==> config.mk <==
export PLATFORM = ihp-sg13g2
export DESIGN_NAME = sid_voice_unit
export DESIGN_NICKNAME = d
export VERILOG_FILES = /design/src/rtl/sid_pkg.sv /design/src/rtl/sid_waveform.sv /design/src/rtl/sid_voice_unit.sv
export SDC_FILE = /design/constraint.sdc
export NUM_CORES = 1
export LEC_CHECK = 0
export CAP_MARGIN = 20
export CELL_PAD_IN_SITES_DETAIL_PLACEMENT = 0
export CELL_PAD_IN_SITES_GLOBAL_PLACEMENT = 2
export CORE_UTILIZATION = 25
export CTS_BUF_LIST = sg13g2_buf_4
export CTS_CLUSTER_DIAMETER = 100
export CTS_CLUSTER_SIZE = 4
export DETAILED_ROUTE_END_ITERATION = 16
export DONT_BUFFER_PORTS = 1
export PLACE_DENSITY = 0.66
export SYNTH_ARGS = -nofsm -noshare
export SYNTH_HDL_FRONTEND = slang
export SYNTH_SLANG_ARGS = --single-unit
==> constraint.sdc <==
create_clock -name clk -period 5.05 [get_ports clk]
set_clock_uncertainty 0.05 [all_clocks]
set_input_delay 0.7575 -clock clk [delete_from_list [all_inputs] [get_ports clk]]
set_output_delay 0.7575 -clock clk [all_outputs]
set_load 0.005 [all_outputs]
==> src/rtl/sid_pkg.sv <==
// Shared SID types: chip model, register/sample widths and the per-voice snapshot
// handed from sid_core to the voice stage.
package sid;

    typedef enum logic {
        MOS6581 = 1'b0,
        MOS8580 = 1'b1
    } model_e;

    typedef logic [7:0]         reg8_t;
    typedef logic signed [21:0] s22_t;

    // wave_sel bit order is {noise, pulse, saw, tri}
    typedef struct packed {
        logic [23:0] acc;
        logic [11:0] noise;
        logic [11:0] pw;
        logic [3:0]  wave_sel;
        logic        test;
        logic        ring_mod;
        logic        ring_msb;
        logic [7:0]  env;
    } voice_i_t;

endpackage

==> src/rtl/sid_waveform.sv <==
// Combinational SID waveform generator: builds tri/saw/pulse/noise from the
// upper accumulator bits and ANDs together whichever are selected.
module sid_waveform (
    input  logic [11:0] acc_hi,
    input  logic [11:0] noise,
    input  logic [11:0] pw,
    input  logic [3:0]  wave_sel,
    input  logic        test,
    input  logic        ring_mod,
    input  logic        ring_msb,
    output logic [11:0] wave
);

    logic        msb;
    logic [11:0] tri_w;
    logic [11:0] saw_w;
    logic [11:0] pulse_w;

    always_comb begin
        msb     = acc_hi[11] ^ (ring_mod & ring_msb);
        tri_w   = msb ? {~acc_hi[10:0], 1'b0} : {acc_hi[10:0], 1'b0};
        saw_w   = acc_hi;
        pulse_w = (test || (acc_hi >= pw)) ? '1 : '0;

        // Combined waveforms are the AND of every selected source
        wave = '1;
        if (wave_sel[0]) wave = wave & tri_w;
        if (wave_sel[1]) wave = wave & saw_w;
        if (wave_sel[2]) wave = wave & pulse_w;
        if (wave_sel[3]) wave = wave & noise;
        if (wave_sel == 4'b0000) wave = '0;
    end

endmodule

==> src/rtl/sid_voice_unit.sv <==
// Time-multiplexed SID voice stage: waveform, DC-zero removal and envelope
// scaling, registered once to give voice_o and the OSC3 readback with 1-cycle latency.
module sid_voice_unit
    import sid::*;
#(
    parameter logic [11:0] ZERO_6581 = 12'h380,
    parameter logic [11:0] ZERO_8580 = 12'h800
) (
    input  logic     clk,
    input  logic     rst_n,
    input  model_e   model,
    input  voice_i_t voice_i,
    output s22_t     voice_o,
    output reg8_t    osc_o
);

    logic [11:0]        wave;
    logic [11:0]        zero;
    logic signed [12:0] diff;
    s22_t               diff_x;
    s22_t               env_x;
    s22_t               sample;
    logic               unused_acc_lo;

    assign unused_acc_lo = ^voice_i.acc[11:0];

    sid_waveform u_waveform (
        .acc_hi   (voice_i.acc[23:12]),
        .noise    (voice_i.noise),
        .pw       (voice_i.pw),
        .wave_sel (voice_i.wave_sel),
        .test     (voice_i.test),
        .ring_mod (voice_i.ring_mod),
        .ring_msb (voice_i.ring_msb),
        .wave     (wave)
    );

    // Worst-case magnitudes stay inside 22 bits, so the product needs no saturation
    always_comb begin
        zero   = (model == MOS6581) ? ZERO_6581 : ZERO_8580;
        diff   = $signed({1'b0, wave}) - $signed({1'b0, zero});
        diff_x = {{9{diff[12]}}, diff};
        env_x  = {14'b0, voice_i.env};
        sample = diff_x * env_x;
    end

    always_ff @(posedge clk or negedge rst_n) begin
        if (!rst_n) begin
            voice_o <= '0;
            osc_o   <= '0;
        end else begin
            voice_o <= sample;
            osc_o   <= wave[11:4];
        end
    end

endmodule

* Word level (Yosys, flattened, before mapping)
Index checks and enable logic that the tools add are counted.
Storage, ports and cells: bits in registers 30, input bits 66, output and inout port bits 30, word-level logic and storage cells 21
Cells by class: add/subtract/negate cells 1, $mul 1, magnitude comparators 1, multiplexer cells 8, bitwise operators 6, reductions and logical operators 2
Operator list (count):
- $mux W12 | 8
- $and A12 B12 Y12 | 3
- $mul A13 B9 Y22 | 1
- $sub A12 B12 Y13 | 1
- $ge A12 B12 Y1 | 1
- $not A11 Y11 | 1
- $logic_not A4 Y1 | 1
- $and A1 B1 Y1 | 1
- $logic_or A1 B1 Y1 | 1
- $xor A1 B1 Y1 | 1

* Depth between registers and ports, before layout
Gate-level depths: netlist of run 1.
depth in word-level cells 13, mapped depth 26, gate-level depth less buffers 21

* Hierarchy
From an unflattened synthesis of run 1, not the netlist that was laid out.
Second synthesis, totals: cells, all modules 1189, area, all modules 13249.3 sq um
Modules (own cells, without submodules):
- sid_voice_unit | instances 1, cells each 1034, area each 11601.8 sq um, seq. area each 1420.7 sq um
- sid_waveform | instances 1, cells each 155, area each 1647.5 sq um, seq. area each 0.0 sq um

* Worst setup path after synthesis of run 1
Ideal clock, no wire load.
path kind input to register, from in voice_i[8] (netlist bit), to reg voice_o[18], setup time 0.127 ns, data arrival time 3.832 ns, required time 4.873 ns, setup slack 1.042 ns, cell stages on the path 24, buffers on the path 4, path through and2_1 -> buf_8 -> xnor2_1 -> mux2_1 -> buf_8 -> nand4_1 -> xnor2_1 -> and2_1 -> buf_1 -> nand4_1 -> o21ai_1 -> buf_1 -> xnor2_1 -> xnor2_1 -> xnor2_1 -> xnor2_1 -> a22oi_1 -> a221oi_1 -> a221oi_1 -> o21ai_1 -> a21o_2 -> o21ai_1 -> a21oi_1 -> xnor2_1
On the way: longest elaborated chain between the ends 13
Ends and longest elaborated chain:
- from (decl) | RTL line sid_voice_unit.sv:12 | input voice_i_t voice_i,
- $and A1 B1 Y1 * | RTL line sid_waveform.sv:20 | msb = acc_hi[11] ^ (ring_mod & ring_msb);
- $xor A1 B1 Y1 * | RTL line sid_waveform.sv:20
- $mux W12 * | RTL line sid_waveform.sv:21 | tri_w = msb ? {~acc_hi[10:0], 1'b0} : {acc_hi[10:0], 1'b0};
- $mux W12 * | RTL line sid_waveform.sv:27 | if (wave_sel[0]) wave = wave & tri_w;
- $and A12 B12 Y12 | RTL line sid_waveform.sv:28 | if (wave_sel[1]) wave = wave & saw_w;
- $mux W12 * | RTL line sid_waveform.sv:28
- $and A12 B12 Y12 | RTL line sid_waveform.sv:29 | if (wave_sel[2]) wave = wave & pulse_w;
- $mux W12 * | RTL line sid_waveform.sv:29
- $and A12 B12 Y12 | RTL line sid_waveform.sv:30 | if (wave_sel[3]) wave = wave & noise;
- $mux W12 * | RTL line sid_waveform.sv:30
- $mux W12 * | RTL line sid_waveform.sv:31 | if (wave_sel == 4'b0000) wave = '0;
- $sub A12 B12 Y13 * | RTL line sid_voice_unit.sv:41 | diff = $signed({1'b0, wave}) - $signed({1'b0, zero});
- $mul A13 B9 Y22 * | RTL line sid_voice_unit.sv:44 | sample = diff_x * env_x;
- net sample[18] | RTL line sid_voice_unit.sv:22 | s22_t sample;
- to (signal assigned) | RTL line sid_voice_unit.sv:52 | voice_o <= sample;
- to (decl) | RTL line sid_voice_unit.sv:13 | output s22_t voice_o,
The timed path passes the listed nets; every way through them passes the cells marked *.

* Worst setup path in the final report of run 1
Same ends and word-level chain as after synthesis.

==> results of run 1 <==
final cells by class:
class | instances | area [µm²] | area share
clock buffers | 9 | 131 | 0.00977
inverters | 50 | 272 | 0.0204
repair buffers | 91 | 688 | 0.0515
flip-flops and latches | 29 | 1420 | 0.106
clock inverters | 3 | 16.3 | 0.00122
multi-input cells | 1053 | 10800 | 0.811
layer usage:
layer   wire, µm  vias up
Metal1         -     4301
Metal2     18400     3918
Metal3     18600      113
Metal4       556        0
Metal5         0        -
cell usage after synthesis (all sizes together), types with 17 or more instances:
cell type | count | area [µm²]
nand4 | 26 | 283
nand2 | 146 | 1070
inv | 50 | 272
dfrbpq | 29 | 1420
nand3 | 83 | 753
nor2 | 97 | 704
and2 | 40 | 363
nand2b | 44 | 399
a221oi | 28 | 406
mux2 | 23 | 417
o21ai | 104 | 943
nor3 | 26 | 250
xor2 | 38 | 552
xnor2 | 108 | 1570
a22oi | 46 | 499
nor2b | 18 | 163
a21oi | 99 | 904
a21o | 40 | 510
buf | 107 | 871
nor4 | 17 | 196
worst paths after layout:
path / end / cells after the start
hold / removal: osc_o[4]$_DFF_PN0_ / 0
max in group asynchronous: voice_o[5]$_DFF_PN0_ / 0
min in group clk: voice_o[21]$_DFF_PN0_ / 2
setup / recovery: voice_o[18]$_DFF_PN0_ / 24
where the power goes:
group | switching (mW) | internal [mW]
clock network | 0.0762 | 0.0671
logic | 0.742 | 0.576
registers | 0.0271 | 0.447
total | 0.845 | 1.09
through the flow:
stage                     instances  hold slack, ns   util  cell area (µm²)  worst slack, ns
after CTS                      1235           0.567  0.255            13400            0.688
after detailed placement       1223           0.844  0.252            13200            0.424
after floorplan                1239           0.805      -            13400             1.04
after global placement         1223           0.841  0.252            13200            0.444
final                          1235           0.564  0.255            13400            0.698
after global routing           1235           0.539  0.255            13400            0.295
registers in the layout (all words and copies together) (netlist names):
signal,count
voice_o,21
osc_o,8
cell families after synthesis:
| logic type | after synthesis | synth area share |
|---|---|---|
| xor+xnor | 146 | 0.158 |
| compound gates | 317 | 0.243 |
| flops | 29 | 0.106 |
| simple gates | 567 | 0.376 |
| mux | 23 | 0.0311 |
| buf+inv | 157 | 0.0853 |
==> metrics, run 1 <==
routability cong. between 0.5 and 0.6; tap cell count 0; Pleak 2440 nW; share of post-route cells with drive strength above 1 0.0178; critical path's largest stage delay 0.28 ns; largest fanout on the critical path 8; row count 60; RSZ-0062 raised after global routing false; register area share after synthesis 0.106; TritonCTS clock tree done; required time worst endpoint 5.13 ns; worst path bufs/invs 4; die area 71000 µm²; Syn Inst Count 1239; clock-pin slew on the worst setup and hold paths around 0.050 ns; setup TNS 0 ns; Die X approximately 270 µm; crit share post-route 0.862; Post-CTS Setup Bufs 0; top_reg_cell synth dfrbpq_1; # fillers 3838; TritonRoute pass-1 iters 4; maxcap violations 0; critical path's top delay family XOR/XNOR gates; CTS Root Cell buf_4; global-route track usage on Metal2 0.152; CP startpoint voice_i[8]; pins over their fanout limit 0; Mean Syn Cell Area 10.8 µm²; post-synthesis register bit count 29; Setup-failing EPs final 0; Area Growth Syn to Fin -0.271%; Syn Nets around 1300; detailed-route via count roughly 8300; Synth Cell Area 13400 µm²; Initial Utilization 0.256; Max VDD drop between 1.5 and 2 mV; PD cells 145 nW/µm²; GRT overflow 0; Final Hold Viols 0; achievable frequency between 200 and 250 MHz; critical path's slowest cell xor2_1; Iteration-0 DRC Markers 344; Max clock buf depth 2; total power 1.94 mW; Routed Antenna Nets 0; first-pass GRT wire length between 50000 and 60000 µm; ANT cells 0; Routed WL per cell 30.4 µm; DP Wirelength between 30000 and 40000 µm; GR Layer Usage Metal3 0.123; Layout Nets 1300; Top Ports 96; Num CTS Buffers 9; gr usage total 0.0682; Slew @ Worst Pin 0.481 ns; DR DRC count 0; status finished clean; Period minus WS final around 4.4 ns; Post-CTS Hold Buffers 0; Pins Over Slew Limit 0; global-route layer with the greatest usage Metal2; Yosys warnings 1; worst path arrival time 4.43 ns; largest net degree at the start of global routing 37; Hold Path Class input port to async pin; Clock Sinks 29; vias per cell 6.75; commonest non-fill, non-tap cell in the layout nand2_1; Metal4 Resource Use GR 0.000420; Distinct cells, synth 34; drt total wl 37600 µm; most frequent CP cell xor2_1; Port Buffers 0; crit start category input port; most frequent cells in the layout 144 x nand2_1, 108 x xnor2_1, 104 x o21ai_1; Slew HR 0.808; Die Y 267 µm; Crit. End Element register; Max H-tree Level 3; number of global-route vias before repair 8419; crit path kind input port to register; antenna violations before repair 0; core area 52400 µm²; post-cts resize count 0; CP Cell Sequence and2_1 -> xnor2_1 -> buf_2 -> buf_1 -> mux2_1 -> nand2_1 -> xor2_1 -> nand3_1 -> xor2_1 -> xor2_1 -> xor2_1 -> or3_1 -> nand3_1 -> and2_1 -> or3_1 -> and2_1 -> a221oi_1 -> buf_4 -> o21ai_1 -> buf_2 -> a21o_2 -> o21ai_1 -> a21oi_1 -> xnor2_1
Power figures use the tool's default switching activity.
==> inputs of run 2 (changes only) <==
--- a/config.mk
+++ b/config.mk
@@ -15,6 +15,7 @@
 export DETAILED_ROUTE_END_ITERATION = 16
 export DONT_BUFFER_PORTS = 1
 export PLACE_DENSITY = 0.66
+export SETUP_SLACK_MARGIN = 0.5
 export SYNTH_ARGS = -nofsm -noshare
 export SYNTH_HDL_FRONTEND = slang
 export SYNTH_SLANG_ARGS = --single-unit
==> constraint.sdc (replaced) <==
create_clock -name clk -period 4.08 [get_ports clk]
set_clock_uncertainty 0.05 [all_clocks]
set_input_delay 0.612 -clock clk [delete_from_list [all_inputs] [get_ports clk]]
set_output_delay 0.612 -clock clk [all_outputs]
set_load 0.005 [all_outputs]
==> run 2 against run 1 <==
- sequential cell count stayed put
- critical path type unchanged
- cell count grew 17%
- utilization grew 3.8 points
- total power is 38% higher
- clock power is 21% higher
- global-route usage is 0.32 points higher
- via count up 9.2%
==> metrics, run 2 (synthesized netlist as in run 1, its figures left out) <==
Iteration-0 DRC Markers 472 (+37%); biggest regs voice_o x21, osc_o x8; TritonCTS clock tree done; Post-CTS Hold Buffers 0 (unchanged); Largest Register voice_o; tap cell count 0 (unchanged); required time worst endpoint 4.16 ns (-0.97 ns); Setup-failing EPs final 0 (unchanged); Area Growth Syn to Fin 14.7%; antenna violations before repair 0 (unchanged); worst path bufs/invs 26 (+22); critical path's top delay family buffers and inverters; crit share post-route 0.936; total power 2.67 mW (+38%); most frequent CP cell buf_1; crit start category input port; RSZ-0062 raised after global routing true; critical path's slowest cell mux2_1; row count 60 (unchanged); core area 52400 µm² (unchanged); Die X 267 µm (unchanged); fin util 0.293 (+0.0383); Final Hold Viols 0 (unchanged); first-pass GRT wire length 60100 µm (+6.0%); setup TNS 0 ns (unchanged); Port Buffers 0 (unchanged); Pleak 2340 nW (-4.3%); max reg flops 21 (unchanged); share of post-route cells with drive strength above 1 0.0821 (+0.0643); Initial Utilization 0.256 (unchanged); Crit path depth 38 (+58%); Num CTS Buffers 9 (unchanged); drt total wl 39400 µm (+4.9%); commonest non-fill, non-tap cell in the layout buf_1; Routed Antenna Nets 0 (unchanged); GRT overflow 0 (unchanged); Slew @ Worst Pin 0.399 ns (-0.0821 ns); worst setup path end voice_o[7]$_DFF_PN0_; vias per cell 6.27 (-7.1%); dpl cells 1313 (+7.4%); largest fanout on the critical path 4 (-4); status finished clean; Top Ports 96 (unchanged); PD cells 174 nW/µm² (+20%); Layout Nets 1515 (+17%); clock-pin slew on the worst setup and hold paths 0.05 ns (about the same); largest net degree at the start of global routing 37 (unchanged); crit path kind input port to register; routability cong. 0.551 (-1.6%); Max clock buf depth 2 (unchanged); critical path's largest stage delay 0.17 ns (-0.11 ns); # fillers 3763 (-2.0%); maxcap violations 0 (unchanged); Routed WL per cell 27.2 µm (-11%); Clock Sinks 29 (unchanged); worst path arrival time 3.90 ns (-0.53 ns); Slew HR 0.841 (+0.0327); Period minus WS final around 3.8 ns; Crit. End Element register; detailed-route via count 9097 (+9.2%); CTS Root Cell buf_4; Die Y 267 µm (unchanged); Max VDD drop 2.90 mV (+92%); Hold Path Class input port to async pin; Max H-tree Level 3 (unchanged); TritonRoute pass-1 iters 4 (unchanged); DR DRC count 0 (unchanged); gr usage total 0.0714 (+0.00320); Finished Layout Cells 1451 (+17%); achievable frequency between 200 and 300 MHz; CP startpoint voice_i[9]; Pins Over Slew Limit 0 (unchanged); number of global-route vias before repair 9073 (+7.8%); DP Wirelength 31300 µm (+2.2%); die area 71000 µm² (unchanged); pins over their fanout limit 0 (unchanged); most frequent cells in the layout 251 x buf_1, 140 x nand2_1, 108 x xnor2_1
==> run 2: changes by cell type in the layout (fill, tap and decap cells not counted), sizes merged <==
cell	delta
buf	+215
antennanp	+1
==> run 2: what timing repair did <==
item                       in CTS  in global routing
setup endpoints to repair       6                 10
pin swaps                      70                 41
resized for setup              57                 22
setup buffers                 101                 24
==> run 2: final cells by class <==
cell class | count | area (µm²) | share of cell area
diodes | 1 | 5.44 | 0.000354
inverters | 50 | 274 | 0.0178
clock buffers | 9 | 131 | 0.00850
multi-input cells | 1053 | 11100 | 0.719
flip-flops and latches | 29 | 1420 | 0.0924
repair buffers | 306 | 2460 | 0.160
clock inverters | 3 | 16.3 | 0.00106
==> run 2: metrics by stage <==
step / instance area [µm²] / hold slack, ns / setup slack (ns)
2_1_floorplan: 13400 / 0.659 / 0.281
5_1_grt: 15400 / 0.387 / 0.0899
4_1_cts: 15100 / 0.406 / 0.394
6_report: 15400 / 0.410 / 0.261
3_3_place_gp: 13900 / 0.696 / -0.0832
3_5_place_dp: 13900 / 0.691 / -0.135
==> run 2: routing by layer <==
metal	up-vias	global-route usage	wire length, µm
Metal2	4154	0.164	19200
Metal5	-	0	19
Metal3	204	0.124	18800
Metal4	2	0.000900	1350
Metal1	4737	-	-
==> run 2: where the power goes <==
group / switching, mW / internal (mW)
combinational: 1.00 / 0.905
sequential: 0.0340 / 0.553
clock: 0.0905 / 0.0829
==> run 2: worst min-delay path by stage <==
stage,to,from
6_report,voice_o[21]$_DFF_PN0_,rst_n
5_1_grt,osc_o[6]$_DFF_PN0_,rst_n
4_1_cts,voice_o[15]$_DFF_PN0_,rst_n
3_5_place_dp,voice_o[15]$_DFF_PN0_,rst_n
3_3_place_gp,voice_o[15]$_DFF_PN0_,rst_n
2_1_floorplan,osc_o[0]$_DFF_PN0_,rst_n
